--- config.mk ---
export PLATFORM = ihp-sg13g2
export DESIGN_NAME = nmr_shot_scheduler_flat
export DESIGN_NICKNAME = d
export VERILOG_FILES = /design/src/rtl/nmr_seq_pkg.sv /design/src/rtl/nmr_shot_scheduler_if.sv /design/src/rtl/nmr_us_tick.sv /design/src/rtl/nmr_shot_scheduler.sv /design/src/flat_wrapper.sv
export SDC_FILE = /design/constraint.sdc
export NUM_CORES = 1
export LEC_CHECK = 0
export BUFFER_PORTS_ARGS = -buffer_cell sg13g2_buf_2
export CAP_MARGIN = 40
export CORE_ASPECT_RATIO = 0.75
export CORE_MARGIN = 20
export CORE_UTILIZATION = 53
export DETAILED_ROUTE_END_ITERATION = 8
export PLACE_DENSITY_LB_ADDON = 0.2
export SLEW_MARGIN = 30
export SYNTH_ARGS = -nofsm -noshare
export SYNTH_HDL_FRONTEND = slang
export SYNTH_SLANG_ARGS = --single-unit
--- constraint.sdc ---
create_clock -name clk -period 2.6 [get_ports clk]
set_clock_uncertainty 0.05 [all_clocks]
set_input_delay 0.52 -clock clk [delete_from_list [all_inputs] [get_ports clk]]
set_output_delay 0.52 -clock clk [all_outputs]
set_load 0.005 [all_outputs]
--- src/rtl/nmr_seq_pkg.sv ---
// Shared types for the NMR sequencer blocks: scheduler FSM states, microsecond
// time type and the width helper for the microsecond tick counter.
package nmr_seq_pkg;

  typedef enum logic [2:0] {StIdle, StArm, StRun, StNext, StFin} shot_state_e;

  typedef logic [31:0] us_time_t;

  function automatic int unsigned us_tick_w(input int unsigned div);
    return (div > 1) ? $clog2(div) : 1;
  endfunction

endpackage

--- src/rtl/nmr_shot_scheduler_if.sv ---
// Register-bank side of the shot scheduler: train controls, latched parameters
// and the sequencer-facing outputs.
interface nmr_shot_scheduler_if
  import nmr_seq_pkg::*;
#(
  parameter int unsigned CNT_W = 16
);
  logic             start;
  logic             abort;
  logic [CNT_W-1:0] shots_in;
  us_time_t         reptime_in;
  us_time_t         abdly_in;
  us_time_t         dly_step_in;
  us_time_t         acq_dly_in;
  us_time_t         acq_len_in;
  logic             seq_rst;
  us_time_t         abdly_out;
  logic             shot_strobe;
  logic [CNT_W-1:0] shot_idx;
  logic             acq_gate;
  logic             busy;
  logic             done;

  modport master (
    output start, abort, shots_in, reptime_in, abdly_in, dly_step_in, acq_dly_in, acq_len_in,
    input  seq_rst, abdly_out, shot_strobe, shot_idx, acq_gate, busy, done
  );

  modport slave (
    input  start, abort, shots_in, reptime_in, abdly_in, dly_step_in, acq_dly_in, acq_len_in,
    output seq_rst, abdly_out, shot_strobe, shot_idx, acq_gate, busy, done
  );
endinterface

--- src/rtl/nmr_us_tick.sv ---
// Microsecond tick generator: US_DIVIDER down-counter with synchronous clear;
// tick is high for one cycle each time the counter reaches zero.
module nmr_us_tick
  import nmr_seq_pkg::*;
#(
  parameter int unsigned US_DIVIDER = 125
) (
  input  logic clk,
  input  logic rstn,
  input  logic clear,
  output logic tick
);
  localparam int unsigned W = us_tick_w(US_DIVIDER);
  localparam logic [W-1:0] Reload = W'(US_DIVIDER - 1);

  logic [W-1:0] cnt_q, cnt_d;

  always_comb begin
    cnt_d = cnt_q - 1'b1;
    if (clear || (cnt_q == '0)) cnt_d = Reload;
  end

  always_ff @(posedge clk or negedge rstn) begin
    if (!rstn) cnt_q <= Reload;
    else       cnt_q <= cnt_d;
  end

  assign tick = (cnt_q == '0) && !clear;
endmodule

--- src/rtl/nmr_shot_scheduler.sv ---
// Shot-train repetition controller for the NMR pulse sequencer.
// Define SHOT_STEP_EN to advance abdly_out by dly_step (saturating) on every shot.
module nmr_shot_scheduler
  import nmr_seq_pkg::*;
#(
  parameter int unsigned US_DIVIDER = 125,
  parameter int unsigned CNT_W      = 16
) (
  input logic                 clk,
  input logic                 rstn,
  nmr_shot_scheduler_if.slave bus
);
  shot_state_e      state_q, state_d;
  logic [CNT_W-1:0] shots_q, idx_q, idx_d;
  us_time_t         rep_q, acq_dly_q, acq_len_q;
  us_time_t         abdly_q, abdly_d, t_q, t_d, next_abdly;
  logic             strobe_q, load, us_clear, us_tick, last_shot;
  logic [32:0]      gate_end;

  assign load      = (state_q == StIdle) && bus.start && !bus.abort;
  assign last_shot = (idx_q == shots_q - CNT_W'(1));

  always_ff @(posedge clk or negedge rstn) begin
    if (!rstn) begin
      shots_q   <= '0;
      rep_q     <= 32'd1;
      acq_dly_q <= '0;
      acq_len_q <= '0;
    end else if (load) begin
      shots_q   <= bus.shots_in;
      rep_q     <= (bus.reptime_in == '0) ? 32'd1 : bus.reptime_in;
      acq_dly_q <= bus.acq_dly_in;
      acq_len_q <= bus.acq_len_in;
    end
  end

`ifdef SHOT_STEP_EN
  us_time_t    step_q;
  logic [32:0] step_sum;

  always_ff @(posedge clk or negedge rstn) begin
    if (!rstn)     step_q <= '0;
    else if (load) step_q <= bus.dly_step_in;
  end

  assign step_sum   = {1'b0, abdly_q} + {1'b0, step_q};
  assign next_abdly = step_sum[32] ? '1 : step_sum[31:0];
`else
  logic unused_step;
  assign unused_step = ^bus.dly_step_in;
  assign next_abdly  = abdly_q;
`endif

  nmr_us_tick #(
    .US_DIVIDER(US_DIVIDER)
  ) u_us_tick (
    .clk  (clk),
    .rstn (rstn),
    .clear(us_clear),
    .tick (us_tick)
  );

  always_comb begin
    state_d  = state_q;
    idx_d    = idx_q;
    abdly_d  = abdly_q;
    t_d      = t_q;
    us_clear = 1'b0;
    if (bus.abort) begin
      state_d = StIdle;
    end else begin
      unique case (state_q)
        StIdle: begin
          if (bus.start) begin
            if (bus.shots_in == '0) begin
              state_d = StFin;
            end else begin
              state_d = StArm;
              abdly_d = bus.abdly_in;
              idx_d   = '0;
            end
          end
        end
        StArm: begin
          t_d      = '0;
          us_clear = 1'b1;
          state_d  = StRun;
        end
        StRun: begin
          if (us_tick) begin
            t_d = t_q + 32'd1;
            if (t_q == rep_q - 32'd1) begin
              state_d = StNext;
              // Advance ABdly on entry to NEXT so it is steady for both held cycles.
              if (!last_shot) abdly_d = next_abdly;
            end
          end
        end
        StNext: begin
          if (last_shot) begin
            state_d = StFin;
          end else begin
            idx_d   = idx_q + CNT_W'(1);
            state_d = StArm;
          end
        end
        StFin:   state_d = StIdle;
        default: state_d = StIdle;
      endcase
    end
  end

  always_ff @(posedge clk or negedge rstn) begin
    if (!rstn) begin
      state_q  <= StIdle;
      idx_q    <= '0;
      abdly_q  <= '0;
      t_q      <= '0;
      strobe_q <= 1'b0;
    end else begin
      state_q  <= state_d;
      idx_q    <= idx_d;
      abdly_q  <= abdly_d;
      t_q      <= t_d;
      strobe_q <= (state_q == StArm) && !bus.abort;
    end
  end

  assign gate_end        = {1'b0, acq_dly_q} + {1'b0, acq_len_q};
  assign bus.acq_gate    = (state_q == StRun) && (t_q >= acq_dly_q) && ({1'b0, t_q} < gate_end);
  assign bus.seq_rst     = (state_q != StRun);
  assign bus.busy        = (state_q == StArm) || (state_q == StRun) || (state_q == StNext);
  assign bus.done        = (state_q == StFin);
  assign bus.shot_strobe = strobe_q;
  assign bus.shot_idx    = idx_q;
  assign bus.abdly_out   = abdly_q;
endmodule

--- src/flat_wrapper.sv ---
// flat-port wrapper written by rule: the top's interface ports become plain ports
module nmr_shot_scheduler_flat import nmr_seq_pkg::*;
#(
  parameter int unsigned US_DIVIDER = 125,
  parameter int unsigned CNT_W      = 16
)
  (clk, rstn, bus_start, bus_abort, bus_shots_in, bus_reptime_in, bus_abdly_in, bus_dly_step_in, bus_acq_dly_in, bus_acq_len_in, bus_seq_rst, bus_abdly_out, bus_shot_strobe, bus_shot_idx, bus_acq_gate, bus_busy, bus_done);
  nmr_shot_scheduler_if #(.CNT_W(CNT_W)) bus_i ();
  input logic clk;
  input logic rstn;
  input wire logic [$bits(bus_i.start)-1:0] bus_start;
  input wire logic [$bits(bus_i.abort)-1:0] bus_abort;
  input wire logic [$bits(bus_i.shots_in)-1:0] bus_shots_in;
  input wire logic [$bits(bus_i.reptime_in)-1:0] bus_reptime_in;
  input wire logic [$bits(bus_i.abdly_in)-1:0] bus_abdly_in;
  input wire logic [$bits(bus_i.dly_step_in)-1:0] bus_dly_step_in;
  input wire logic [$bits(bus_i.acq_dly_in)-1:0] bus_acq_dly_in;
  input wire logic [$bits(bus_i.acq_len_in)-1:0] bus_acq_len_in;
  output wire logic [$bits(bus_i.seq_rst)-1:0] bus_seq_rst;
  output wire logic [$bits(bus_i.abdly_out)-1:0] bus_abdly_out;
  output wire logic [$bits(bus_i.shot_strobe)-1:0] bus_shot_strobe;
  output wire logic [$bits(bus_i.shot_idx)-1:0] bus_shot_idx;
  output wire logic [$bits(bus_i.acq_gate)-1:0] bus_acq_gate;
  output wire logic [$bits(bus_i.busy)-1:0] bus_busy;
  output wire logic [$bits(bus_i.done)-1:0] bus_done;
  assign bus_i.start = bus_start;
  assign bus_i.abort = bus_abort;
  assign bus_i.shots_in = bus_shots_in;
  assign bus_i.reptime_in = bus_reptime_in;
  assign bus_i.abdly_in = bus_abdly_in;
  assign bus_i.dly_step_in = bus_dly_step_in;
  assign bus_i.acq_dly_in = bus_acq_dly_in;
  assign bus_i.acq_len_in = bus_acq_len_in;
  assign bus_seq_rst = bus_i.seq_rst;
  assign bus_abdly_out = bus_i.abdly_out;
  assign bus_shot_strobe = bus_i.shot_strobe;
  assign bus_shot_idx = bus_i.shot_idx;
  assign bus_acq_gate = bus_i.acq_gate;
  assign bus_busy = bus_i.busy;
  assign bus_done = bus_i.done;
  nmr_shot_scheduler #(.US_DIVIDER(US_DIVIDER), .CNT_W(CNT_W)) u_core (.clk(clk), .rstn(rstn), .bus(bus_i));
endmodule
--- ihp-sg13g2_excerpts/config.mk ---
# Some lines of ihp-sg13g2/config.mk
# The design's config.mk overrides what is set with ?=.
export DONT_USE_CELLS += \
sg13g2_lgcp_1 \
sg13g2_sighold \
sg13g2_slgcp_1 \
sg13g2_dfrbp_2
export MIN_ROUTING_LAYER    ?= Metal2
export MAX_ROUTING_LAYER    ?= Metal5
--- ihp-sg13g2_excerpts/tech.lef ---
# Some lines of ihp-sg13g2/lef/sg13g2_tech.lef
LAYER Metal1
  TYPE ROUTING ;
  DIRECTION HORIZONTAL ;
  PITCH 0.42 ;
  WIDTH 0.16 ;
END Metal1
LAYER Metal2
  TYPE ROUTING ;
  DIRECTION VERTICAL ;
  PITCH 0.48 ;
  WIDTH 0.20 ;
END Metal2
LAYER Metal3
  TYPE ROUTING ;
  DIRECTION HORIZONTAL ;
  PITCH 0.42 ;
  WIDTH 0.20 ;
END Metal3
LAYER Metal4
  TYPE ROUTING ;
  DIRECTION VERTICAL ;
  PITCH 0.48 ;
  WIDTH 0.20 ;
END Metal4
LAYER Metal5
  TYPE ROUTING ;
  DIRECTION HORIZONTAL ;
  PITCH 0.42 ;
  WIDTH 0.20 ;
END Metal5
# Some lines of ihp-sg13g2/lef/sg13g2_stdcell.lef
SITE CoreSite
  CLASS CORE ;
  SIZE 0.48 BY 3.78 ;
END CoreSite
--- ihp-sg13g2_excerpts/setRC.tcl ---
# Some lines of ihp-sg13g2/setRC.tcl
# kohm/um and pF/um, for estimates until the routed wires are extracted.
set_layer_rc -layer Metal2 -resistance 2.53519E-03 -capacitance 1.69121E-04
set_layer_rc -layer Metal3 -resistance 1.54329E-03 -capacitance 1.82832E-04
set_layer_rc -layer Metal4 -resistance 6.31424E-04 -capacitance 1.66454E-04
set_layer_rc -layer Metal5 -resistance 6.84051E-04 -capacitance 8.57431E-05
set_wire_rc -signal -resistance 2.07259E-03 -capacitance 1.73072E-04
set_wire_rc -clock -resistance 2.48603E-03 -capacitance 1.44812E-04
--- ihp-sg13g2_excerpts/cells.lib ---
/* Parts of the Liberty data used for synthesis and timing (excerpt, values as in the source).
   Cells: for some kinds of gate, the type with the most instances after synthesis (run 1). It also
   covers part of the worst setup path after layout (run 1). Some of that path's arcs have their
   delay table, in full. Of an arc's conditions, only those that set its delay on the path are kept.
   Further tables are examples, with their first few index points only. Other cells, attributes and
   tables are omitted. */
/* ihp-sg13g2/lib/sg13g2_stdcell_typ_1p20V_25C.lib */
library (sg13g2_stdcell_typ_1p20V_25C) {
  delay_model : table_lookup;
  capacitive_load_unit (1,pf);
  leakage_power_unit : "1pW";
  time_unit : "1ns";
  voltage_unit : "1V";
  nom_temperature : 25;
  nom_voltage : 1.2;
  operating_conditions (sg13g2_stdcell_typ_1p20V_25C) {
    process : 1;
    temperature : 25;
    voltage : 1.2;
  }
  lu_table_template (TIMING_DELAY_7x7ds1) {
    variable_1 : input_net_transition;
    variable_2 : total_output_net_capacitance;
  }
  power_lut_template (passive_POWER_7x1ds1) {
    variable_1 : input_transition_time;
  }
  cell (sg13g2_a221oi_1) {
    area : 14.5152;
    pin (Y) {
      direction : "output";
      function : "!((A1*A2)+(B1*B2)+C1)";
      max_capacitance : 0.3;
      timing () {
        related_pin : "B2";
        timing_sense : negative_unate;
        timing_type : combinational;
        when : "(A1 * !A2 * B1 * !C1)";
        cell_rise (TIMING_DELAY_7x7ds1) {
          index_1 ("0.0186, 0.0966, 0.174, 0.3294, 0.6408, 1.263, 2.5074");
          index_2 ("0.001, 0.0234, 0.039, 0.0648, 0.108, 0.18, 0.3");
          values ( \
            "0.107336, 0.3069, 0.444153, 0.670791, 1.05023, 1.68157, 2.73412", \
            "0.136267, 0.33759, 0.475176, 0.70241, 1.08132, 1.71433, 2.76564", \
            "0.157489, 0.364341, 0.502094, 0.729024, 1.10886, 1.74051, 2.79396", \
            "0.190059, 0.415989, 0.55627, 0.784059, 1.16386, 1.79589, 2.8489", \
            "0.23475, 0.5061, 0.657984, 0.894278, 1.27707, 1.90975, 2.9628", \
            "0.292029, 0.639331, 0.81966, 1.08393, 1.48967, 2.13348, 3.18669", \
            "0.375875, 0.83052, 1.06028, 1.38107, 1.84952, 2.54799, 3.6347" \
          );
        }
      }
    }
    pin (A1) {
      direction : "input";
      capacitance : 0.00296655;
    }
    pin (A2) {
      direction : "input";
      capacitance : 0.00300247;
    }
    pin (B1) {
      direction : "input";
      capacitance : 0.00292453;
    }
    pin (B2) {
      direction : "input";
      capacitance : 0.00302059;
    }
    pin (C1) {
      direction : "input";
      capacitance : 0.0028559;
    }
  }
  cell (sg13g2_buf_1) {
    area : 7.2576;
    cell_leakage_power : 110.317;
    pin (X) {
      direction : "output";
      function : "A";
      max_capacitance : 0.3;
    }
    pin (A) {
      direction : "input";
      capacitance : 0.00226339;
    }
  }
  cell (sg13g2_dfrbpq_1) {
    area : 48.9888;
    cell_leakage_power : 510.516;
    pin (Q) {
      direction : "output";
      function : "IQ";
      max_capacitance : 0.3;
    }
    pin (CLK) {
      direction : "input";
      capacitance : 0.00276968;
      internal_power () {
        rise_power (passive_POWER_7x1ds1) {
          index_1 ("0.0186, 0.0966, 0.174");
          values ( \
            "0.0110468, 0.0106605, 0.0106869" \
          );
        }
      }
    }
    pin (D) {
      direction : "input";
      capacitance : 0.00141962;
    }
    pin (RESET_B) {
      direction : "input";
      capacitance : 0.00508666;
    }
    ff (IQ,IQN) {
      clear : "RESET_B'";
      clocked_on : "CLK";
      next_state : "D";
    }
  }
  cell (sg13g2_mux2_1) {
    area : 18.144;
    cell_leakage_power : 246.339;
    pin (X) {
      direction : "output";
      function : "(!S*A0)+(S*A1)";
      max_capacitance : 0.3;
    }
    pin (A0) {
      direction : "input";
      capacitance : 0.00278055;
    }
    pin (A1) {
      direction : "input";
      capacitance : 0.00288461;
    }
    pin (S) {
      direction : "input";
      capacitance : 0.00505031;
    }
  }
  cell (sg13g2_nor2_1) {
    area : 7.2576;
    cell_leakage_power : 82.9235;
    pin (Y) {
      direction : "output";
      function : "!(A+B)";
      max_capacitance : 0.3;
    }
    pin (A) {
      direction : "input";
      capacitance : 0.00304068;
    }
    pin (B) {
      direction : "input";
      capacitance : 0.00291906;
    }
  }
  cell (sg13g2_nor2_2) {
    area : 10.8864;
    pin (Y) {
      direction : "output";
      function : "!(A+B)";
      max_capacitance : 0.3;
      timing () {
        related_pin : "B";
        timing_sense : negative_unate;
        timing_type : combinational;
        cell_rise (TIMING_DELAY_7x7ds1) {
          index_1 ("0.0186, 0.0966, 0.174, 0.3294, 0.6408, 1.263, 2.5074");
          index_2 ("0.001, 0.0234, 0.039, 0.0648, 0.108, 0.18, 0.3");
          values ( \
            "0.0310609, 0.0993172, 0.144975, 0.219761, 0.344584, 0.552478, 0.899323", \
            "0.0515849, 0.133242, 0.179925, 0.255235, 0.380412, 0.588677, 0.935714", \
            "0.062146, 0.161613, 0.212425, 0.289809, 0.415365, 0.623506, 0.970105", \
            "0.0767924, 0.204997, 0.266687, 0.354271, 0.486423, 0.696637, 1.04305", \
            "0.0960221, 0.26652, 0.346924, 0.456857, 0.612191, 0.839146, 1.19266", \
            "0.121341, 0.34647, 0.454533, 0.599503, 0.797765, 1.07213, 1.46405", \
            "0.153764, 0.45101, 0.594452, 0.790402, 1.05603, 1.41106, 1.90204" \
          );
        }
      }
    }
    pin (A) {
      direction : "input";
      capacitance : 0.00580332;
    }
    pin (B) {
      direction : "input";
      capacitance : 0.00560432;
    }
  }
  cell (sg13g2_xnor2_1) {
    area : 14.5152;
    cell_leakage_power : 194.767;
    pin (Y) {
      direction : "output";
      function : "!(A^B)";
      max_capacitance : 0.3;
    }
    pin (A) {
      direction : "input";
      capacitance : 0.00562179;
    }
    pin (B) {
      direction : "input";
      capacitance : 0.00508831;
    }
  }
}
**The excerpt's cells in the synthesized netlist (run 1)**

Instances and area:

| cell type | number | total area (um^2) |
|---|---|---|
| dfrbpq_1 | 203 | 9944.7 |
| mux2_1 | 157 | 2848.6 |
| nor2_1 | 148 | 1074.1 |
| buf_1 | 142 | 1030.6 |
| xnor2_1 | 104 | 1509.6 |
| a221oi_1 | 25 | 362.9 |
| nor2_2 | 4 | 43.5 |
| other types (29) | 785 | 7742.6 |
| total | 1568 | 24556.6 |

**Cell delays on the worst setup path of the routed design (run 1)**

Loads are pin plus wire capacitance. Wire resistance can move a delay away from a plain table lookup.

- Path kind: register to output
- Clock arrival at the launching flip-flop: 0.3053 ns

Arc by arc:

| cell type | pins | edges | wire delay to the input (ns) | slew at the input (ns) | load (pF) | cell delay (ns) | arrival at the output (ns) |
|---|---|---|---|---|---|---|---|
| dfrbpq_1 | CLK->Q | rise->fall | 0.0000 | 0.0267 | 0.0153 | 0.1930 | 0.4983 |
| buf_1 | A->X | fall->fall | 0.0001 | 0.0548 | 0.0125 | 0.0965 | 0.5950 |
| or2_1 | B->X | fall->fall | 0.0001 | 0.0477 | 0.0082 | 0.1188 | 0.7138 |
| a221oi_1 | B1->Y | fall->rise | 0.0001 | 0.0419 | 0.0123 | 0.2054 | 0.9193 |
| o21ai_1 | A2->Y | rise->fall | 0.0002 | 0.2137 | 0.0074 | 0.1162 | 1.0357 |
| a21o_2 | B1->X | fall->fall | 0.0001 | 0.0739 | 0.0240 | 0.1786 | 1.2144 |
| a21o_1 | A1->X | fall->fall | 0.0008 | 0.0614 | 0.0181 | 0.1571 | 1.3723 |
| a221oi_1 | B2->Y | fall->rise | 0.0004 | 0.0721 | 0.0079 | 0.1894 | 1.5621 |
| buf_2 | A->X | rise->rise | 0.0002 | 0.1643 | 0.0156 | 0.1378 | 1.7000 |
| mux2_1 | S->X | rise->fall | 0.0001 | 0.0471 | 0.0108 | 0.1797 | 1.8798 |
| nor2_2 | B->Y | fall->rise | 0.0001 | 0.0565 | 0.0226 | 0.1131 | 1.9930 |
| nor3_2 | A->Y | rise->fall | 0.0002 | 0.1116 | 0.0106 | 0.0758 | 2.0690 |
| or4_1 | B->X | fall->fall | 0.0001 | 0.0482 | 0.0103 | 0.2273 | 2.2964 |
| nand3_1 | A->Y | fall->rise | 0.0001 | 0.0637 | 0.0042 | 0.0500 | 2.3465 |
| o21ai_1 | A2->Y | rise->fall | 0.0000 | 0.0494 | 0.0052 | 0.0670 | 2.4136 |
| o21ai_1 | A1->Y | fall->rise | 0.0000 | 0.0512 | 0.0039 | 0.0992 | 2.5128 |
| o21ai_1 | B1->Y | rise->fall | 0.0000 | 0.0771 | 0.0041 | 0.0612 | 2.5741 |
| a21oi_1 | A1->Y | fall->rise | 0.0000 | 0.0490 | 0.0046 | 0.0783 | 2.6524 |
| buf_2 | A->X | rise->rise | 0.0000 | 0.0696 | 0.0163 | 0.1040 | 2.7565 |

- Arrival: 2.7568 ns
- Data required time: 2.0300 ns
- Path slack: -0.7268 ns

==> results.cfg, run 1 <==
[clock_tree]
cts_tree = done
cts_root_buf = buf_8
cts_buffers = 31
clock-sinks = 203
clk_latency_ps = 310
clockBufferDepth = 3
clkTransAtPathRegs_ps = 30
htree_num_levels = 2

[die]
die_w_um = 289
coreArea_mm2 = 0.0450
rows = 48
ioPinCount = 233
tap_cells = 0
floorplan.die.height_um = 226
initial_core_util_pct = 54.5
dieArea_mm2 = 0.0653

[synth]
synth.top_cell.area_share_pct = 40.5
ys_ff_latch = 203
synthDistinctLibCells = 36
synth.avg_cell_area_um2 = 15.7
synth_commonest_cells = dfrbpq_1, mux2_1, nor2_1
syn_nets = 1748
synthTopCellsByArea = dfrbpq_1, mux2_1, xnor2_1
syn_area_mm2 = 0.0246
yosys_most_used_dff = dfrbpq_1
synth_top_area_cell = dfrbpq_1
seq_area_frac_synth_pct = 40.5
yosysMostFrequentCell = dfrbpq_1
ys_warn_count = 1
synth_cells = 1568

[worst_setup_path]
cp_max_fo = 4
cp-start-kind = flip-flop
worstPathRequired_ps = 2030
crit_start = u_core.acq_len_q[6]
crit_arrival_ps = 2760
path_class = flip-flop to output pin
critPathCaptureType = output pin
reg2reg_from = u_core.shots_q[0]

[detailed_routing]
avgRoutedWirePerCell_um = 26.4
totalWireLength_um = 52000
drt_first_pass_iters = 5
num_vias = 12000
detail-route-antenna-nets = 0
via_per_inst = 6.07
drt_iter0_drc = 604
drc = 0

[pwr]
p_leak_uw = 1.18
p_total_uw = 14300
ir_drop_mv = 13.2
power_density_mw_per_mm2 = 492

[finish]
area_growth_pct = 18.2
diodes = 0
n_fill_cell = 2322
fin_cells = 1973
layout.nets = 2152
seq_area_mm2 = 0.00995
layout-drive-gt1-share_pct = 15.0
multi_input_area_mm2 = 0.0128

[placed_design]
dpl.hpwl_um = 42300
dpl_worst_slack_ps = -404
place_congestion = 0.544
post-place-cells = 1910
io_buffers = 200

[timing]
fin_ws_ps = -727
period_share_pct = 128
drv_fanout = 0
grt_setup_unrepaired = true
slew_violations = 0
finalSetupViolCount = 1
worst_slew_pin_slew_ps = 490
slew_headroom_pct = 80.4
min_period_ps = 3330
hold_viol = 0
timing.hold.ws_ps = 243
fmax_ghz = 0.301

[outcome]
violations = negative setup slack
status = finished with violations

[grt]
antenna_found_initial = 0
grt_max_degree = 9
grt_pass1_wl_um = 80900
grt_pass1_vias = 12300
overflow = 0
grt_util_all_layers_pct = 10.2

[worst_hold_path]
min-delay-start = u_core.u_us_tick.cnt_q[0]
hold_path.class = flip-flop to flip-flop

[flow_run]
drv_cap = 0
stage by stage:
step / setup TNS (ps) / cell area [um2] / utilization, %
after global placement: -360 / 27300 / 60.6
final: -727 / 29000 / 64.5
after floorplan: -122 / 24600 / -
after global routing: -1180 / 29000 / 64.5
after CTS: -709 / 28800 / 64.1
after detailed placement: -406 / 27300 / 60.6
metal layers:
| metal | GRT usage [%] | vias up | routed length, um |
|---|---|---|---|
| Metal1 | - | 6281 | - |
| Metal2 | 24.0 | 5383 | 26400 |
| Metal3 | 17.4 | 298 | 24200 |
| Metal4 | 0.0200 | 8 | 1330 |
| Metal5 | 0 | - | 30 |
cell type report:
type / count / area share [%]
multi-input combinational: 1117 / 44.2
timing repair buffer: 562 / 15.6
inverter: 57 / 1.07
clock buffer: 34 / 4.94
sequential: 203 / 34.3
power by group:
part,total (uW),switching [uW],internal [uW]
registers,6020,602,5420
logic,5570,2790,2780
clock network,2690,939,1750
total,14300,4330,9950
cell usage in the layout (no fill, tap or decap), drive strengths merged, types with 57 or more instances in the layout:
cell type  count
buf          596
dfrbpq       203
mux2         157
nor2         152
xnor2        104
o21ai         93
nand2         91
a21oi         67
xor2          61
nand3         60
inv           57
timing repair:
item,in CTS,in global routing
pin swaps,23,24
resized for setup,12,11
hold buffers,0,0
setup buffers,9,20
setup endpoints to repair,2,10
hold endpoints to repair,0,0
cell families (layout without fill, tap and decap cells):
kind of cell / after synthesis / in the layout / share of synthesized area, %
compound gates: 241 / 241 / 10.1
xor+xnor: 165 / 165 / 9.75
buf+inv: 248 / 653 / 7.68
flops: 203 / 203 / 40.5
mux: 157 / 157 / 11.6
simple gates: 554 / 554 / 20.4
registers in the layout, indices dropped and copies added, names as in the netlist:
| name | count |
|---|---|
| u_core.shots_q | 16 |
| u_core.acq_dly_q | 32 |
| u_core.rep_q | 32 |
| u_core.acq_len_q | 32 |
| u_core.bus.shot_idx | 16 |
| u_core.bus.shot_strobe | 1 |
| u_core.t_q | 32 |
| u_core.u_us_tick.cnt_q | 7 |
| u_core.bus.abdly_out | 32 |
| u_core.state_q | 3 |
worst max-delay path: stages (launching register included):
cell and delay [ps]:
dfrbpq_1 190, buf_1 100, or2_1 120, a221oi_1 210, o21ai_1 120, a21o_2 180, a21o_1 160, a221oi_1 190
buf_2 140, mux2_1 180, nor2_2 110, nor3_2 80, or4_1 230, nand3_1 50, o21ai_1 70, o21ai_1 100
o21ai_1 60, a21oi_1 80, buf_2 100
path summary, 6_finish.rpt:
check | to | slack (ps) | cells after the start
max | bus_acq_gate | -730 | 18
min | u_core.u_us_tick.cnt_q[0] | 240 | 1
max reg2reg | u_core.bus.shot_idx[15] | 30 | 15
min reg2reg | u_core.u_us_tick.cnt_q[0] | 240 | 1
max in group asynchronous | u_core.t_q[26] | 1400 | 4
min in group asynchronous | u_core.acq_len_q[0] | 430 | 1
(Power assumes the default switching activity.)
==> run 2: changes to the inputs <==
- CORE_UTILIZATION: 53 -> 30
- GPL_TIMING_DRIVEN: default -> 0
- HOLD_SLACK_MARGIN: default -> 0.08
==> run 2 against run 1 <==
  * Final cell count decreased by 0.10%
  * The run still ends with negative setup slack unresolved
  * Design area is 1.6% higher
  * Critical endpoint unchanged
  * Total power up 1.1%
  * Combinational power grew 3%
  * Critical path type unchanged
  * Non-clock buffer count shrank 2
  * Setup slack got worse by 66 ps
==> results.cfg, run 2 (synthesized netlist as in run 1, its figures left out) <==
[clock_tree]
cts_buffers = 31
clockBufferDepth = 3
clock-sinks = 203
clkTransAtPathRegs_ps = 30
htree_num_levels = 2
clk_latency_ps = 260
cts_root_buf = buf_16
cts.hold.buffers_added = 0
cts_tree = done

[placed_design]
dpl_worst_slack_ps = -905
io_buffers = 200
post-place-cells = 1841
place_congestion = 0.492
dpl.hpwl_um = 47200

[timing]
slew_violations = 0
fmax_ghz = 0.295
worst_slew_pin_slew_ps = 324
drv_fanout = 0
period_share_pct = 131
fin_ws_ps = -793
min_period_ps = 3390
finalSetupViolCount = 2
grt_setup_unrepaired = true
finalSetupTns_ps = -836
slew_headroom_pct = 87.1
hold_viol = 0

[worst_setup_path]
reg2reg_from = u_core.rep_q[2]
cp_max_fo = 8
worstPathRequired_ps = 2030
cp-start-kind = flip-flop
crit_arrival_ps = 2820
cpPeakStageDelay_ps = 190
path_class = flip-flop to output pin
r2r_cells = 18
cp_num_buf_inv = 8
crit_top_cell = o21ai_1
critPathCaptureType = output pin
cp_slowest_cell = xnor2_1
crit_start = u_core.acq_len_q[9]
cp_top_family = compound AO/OA/AOI/OAI gates
cp.depth = 23
cp_cell_sequence = buf_2, buf_4, and2_1, a221oi_1, a221oi_1, buf_2, or3_1, a21o_1, buf_4, a221oi_1, buf_2, buf_1, nor2b_1, o21ai_1, o21ai_1, xnor2_1, buf_1, o21ai_1, a22oi_1, o21ai_1, o21ai_1, a21oi_1, buf_2
timing.rr.end = u_core.state_q[0]
crit_path_end = bus_acq_gate
reg2reg_setup_slack_ps = -40

[detailed_routing]
drc = 0
num_vias = 11800
drt_iter0_drc = 503
totalWireLength_um = 59600
detail-route-antenna-nets = 0
drt_first_pass_iters = 5
metal2_length_um = 31600
wl_metal3_um = 27100
avgRoutedWirePerCell_um = 30.2
via_per_inst = 5.97
metal4_length_um = 826

[finish]
fin_cells = 1971
layout.nets = 2150
mostFrequentLayoutCell = buf_1
diodes = 0
final_cell_mix = buf_1, buf_2, dfrbpq_1
area_growth_pct = 20.1
post-route-util_pct = 37.0
layout-drive-gt1-share_pct = 18.4

[die]
coreArea_mm2 = 0.0798
tap_cells = 0
die_w_um = 370
rows = 64
dieArea_mm2 = 0.107
ioPinCount = 233
initial_core_util_pct = 30.8
floorplan.die.height_um = 288

[grt]
grt_max_degree = 9
grt_pass1_vias = 12400
grt_util_all_layers_pct = 7.11
antenna_found_initial = 0
overflow = 0
grt_pass1_wl_um = 88900

[pwr]
pwr-share-clk_pct = 20.2
ir_drop_mv = 9.31
p_switching_uw = 4360
p_comb_share_pct = 39.7
p_leak_uw = 3.30
power_density_mw_per_mm2 = 490
sw_frac_of_total_pct = 30.2
internal_power_uw = 10100
seqPwrFrac_pct = 40.1

[outcome]
status = finished with violations
violations = negative setup slack

[worst_hold_path]
hold_path.class = flip-flop to flip-flop

[flow_run]
drv_cap = 0
## run 2: changes by cell type in the layout (fill, tap and decap cells not counted), moves of 4 or more
cell | previous run | this run
nor2_1 | 145 | 139
a21oi_1 | 63 | 59
buf_4 | 2 | 14
buf_2 | 224 | 236
buf_8 | 6 | 11
buf_1 | 335 | 299
nor2_2 | 7 | 13
buf_16 | 29 | 34
a21oi_2 | 4 | 8
dfrbpq_1 | 200 | 185
dfrbpq_2 | 3 | 18
## run 2: cell type report
type / count / area [um2]
buffer: 165 / 1420
clock buffer: 34 / 1540
fill: 5121 / 50300
inverter: 57 / 312
multi-input combinational: 1117 / 12900
sequential: 203 / 9980
timing repair buffer: 395 / 3350
## run 2: repair_timing
| item | 4_1_cts | 5_1_grt |
|---|---|---|
| setup buffers | 102 | 24 |
| resized for setup | 58 | 41 |
| setup endpoints to repair | 10 | 16 |
| hold endpoints to repair | 0 | 0 |
| pin swaps | 71 | 49 |
## run 2: power by group through the flow
stage | Combinational, uW | Clock, uW | Sequential (uW)
floorplan | 4020 | 0 | 5660
global placement | 5130 | 0 | 5760
detailed placement | 5260 | 0 | 5740
CTS | 5580 | 2950 | 5790
global route | 6350 | 3080 | 5860
finish | 5740 | 2920 | 5790
## run 2: routing by layer
metal | share of wire [%] | track usage (%)
Metal5 | 0 | 0
Metal3 | 46 | 12.0
Metal4 | 1.4 | 0
Metal2 | 53 | 17.0
## run 2: how the worst min path moves through the flow
stage / depth (start not counted) / end / slack, ps / from
floorplan: 1 / u_core.u_us_tick.cnt_q[0] / 220 / u_core.u_us_tick.cnt_q[0]
global placement: 1 / u_core.u_us_tick.cnt_q[0] / 230 / u_core.u_us_tick.cnt_q[0]
detailed placement: 1 / u_core.u_us_tick.cnt_q[0] / 240 / u_core.u_us_tick.cnt_q[0]
CTS: 1 / u_core.u_us_tick.cnt_q[0] / 250 / u_core.u_us_tick.cnt_q[0]
global route: 1 / u_core.u_us_tick.cnt_q[0] / 230 / u_core.u_us_tick.cnt_q[0]
finish: 1 / u_core.u_us_tick.cnt_q[0] / 220 / u_core.u_us_tick.cnt_q[0]
## run 2: metrics by stage
stage / hold WS (ps) / power (uW) / area [um2]
floorplan: 217 / 9670 / 24600
global placement: 228 / 10900 / 26400
detailed placement: 237 / 11000 / 26900
CTS: 245 / 14300 / 29200
global route: 230 / 15300 / 29500
finish: 224 / 14400 / 29500
==> run 3: changes to the inputs <==
- RECOVER_POWER: default -> 100
==> run 3 against run 2 <==
  * The flow still finishes with violations (negative setup slack)
  * Via count barely moved
  * Global-route usage did not move
  * Sequential cell count did not move
  * Critical path depth did not move
  * Final cell count did not move
  * Non-clock buffer count did not move
  * Sequential share of layout area rose by 0.19 points
  * Design area fell by 0.58%
  * Critical endpoint unchanged
==> results.cfg, run 3 (synthesized netlist as in run 1, its figures left out) <==
[worst_setup_path]
worstPathRequired_ps = 2030
cp_max_fo = 8
reg2reg_setup_slack_ps = -150
path_class = flip-flop to output pin
cp-start-kind = flip-flop
critPathCaptureType = output pin
crit_arrival_ps = 2820

[detailed_routing]
avgRoutedWirePerCell_um = 30.2
metal2_length_um = 31500
via_per_inst = 5.97
detail-route-antenna-nets = 0
drt_iter0_drc = 483
wl_metal3_um = 27100
drt_first_pass_iters = 5
top_layer = Metal4
num_vias = 11800
drc = 0
totalWireLength_um = 59600
metal4_length_um = 942

[clock_tree]
cts_root_buf = buf_16
clock-sinks = 203
htree_num_levels = 2
clkTransAtPathRegs_ps = 30
cts_buffers = 31
clockBufferDepth = 3
cts_tree = done
clk_latency_ps = 260

[finish]
final_cell_mix = buf_1, dfrbpq_1, buf_2
seq_area_mm2 = 0.00998
diodes = 0
multi_input_area_mm2 = 0.0129
layout.nets = 2150
fin_cells = 1971
mostFrequentLayoutCell = buf_1
fin_area_mm2 = 0.0293
layout-drive-gt1-share_pct = 15.0
area_growth_pct = 19.4
n_fill_cell = 5146

[grt]
overflow = 0
grt_pass1_vias = 12400
grt_max_degree = 9
antenna_found_initial = 0
grt_util_all_layers_pct = 7.11
grt_pass1_wl_um = 88900

[timing]
timing.hold.ws_ps = 224
period_share_pct = 130
slew_headroom_pct = 86.2
hold_viol = 0
fin_ws_ps = -792
worst_slew_pin_slew_ps = 345
finalSetupViolCount = 11
min_period_ps = 3390
slew_violations = 0
grt_setup_unrepaired = true
drv_fanout = 0
fmax_ghz = 0.295

[pwr]
power_density_mw_per_mm2 = 491
p_leak_uw = 3.31
ir_drop_mv = 9.31

[placed_design]
dpl.hpwl_um = 47200
place_area_mm2 = 0.0269
post-place-cells = 1841
io_buffers = 200
place_congestion = 0.492

[outcome]
violations = negative setup slack
status = finished with violations

[die]
coreArea_mm2 = 0.0798
ioPinCount = 233
rows = 64
tap_cells = 0
die_w_um = 370
floorplan.die.height_um = 288
dieArea_mm2 = 0.107
initial_core_util_pct = 30.8

[worst_hold_path]
hold_path.class = flip-flop to flip-flop

[flow_run]
drv_cap = 0
-- run 3: final timing paths --
check / from / endpoint / cells after the start
worst max-delay path: u_core.acq_len_q[9] / bus_acq_gate / 23
worst min-delay path: u_core.u_us_tick.cnt_q[0] / u_core.u_us_tick.cnt_q[0] / 1
worst max register to register: u_core.state_q[1] / u_core.t_q[31] / 19
worst min register to register: u_core.u_us_tick.cnt_q[0] / u_core.u_us_tick.cnt_q[0] / 1
max in group asynchronous: rstn / u_core.acq_len_q[15] / 5
min in group asynchronous: rstn / u_core.acq_len_q[22] / 3
-- run 3: critical path, cell delays in order, from the launching register on --
cell and delay, ps:
dfrbpq_1 160, buf_2 70, buf_4 90, and2_1 90, a221oi_1 150, a221oi_1 150, buf_2 120, or3_1 170
a21o_1 120, buf_4 90, a221oi_1 130, buf_2 130, buf_1 80, nor2b_1 30, o21ai_1 80, o21ai_1 130
xnor2_1 190, buf_1 120, o21ai_1 60, a22oi_1 100, o21ai_1 80, o21ai_1 50, a21oi_1 80, buf_2 90
-- run 3: where the power goes --
group	total (uW)	switching, uW	internal, uW
clock	2910	1010	1900
sequential	5790	355	5430
combinational	5700	2990	2700
-- run 3: per-stage QoR --
stage / setup slack [ps] / power [uW] / setup TNS [ps] / util (%)
floorplan: -122 / 9670 / -122 / -
global placement: -910 / 10900 / -164900 / 33.1
detailed placement: -905 / 11000 / -2410 / 33.7
CTS: -810 / 14300 / -1060 / 36.6
global route: -1040 / 15200 / -5300 / 36.8
finish: -792 / 14400 / -1290 / 36.8
-- run 3: layout make-up --
class,count,share of cell area (%)
clock buffers,34,5.26
multi-input cells,1117,43.8
plain buffers,165,4.76
flip-flops and latches,203,34.0
inverters,57,1.06
repair buffers,395,11.1
-- run 3: repair_timing --
action | in CTS | in global routing
gates cloned | 0 | 0
hold buffers | 0 | 0
gates resized for setup | 58 | 41
setup buffers | 102 | 24
pin swaps | 71 | 49
setup endpoints to repair | 10 | 16
-- run 3: layer usage --
layer	track usage, %	vias to the layer above
Metal1	-	6272
Metal2	17.0	5332
Metal3	12.0	167
Metal4	0	0
Metal5	0	-
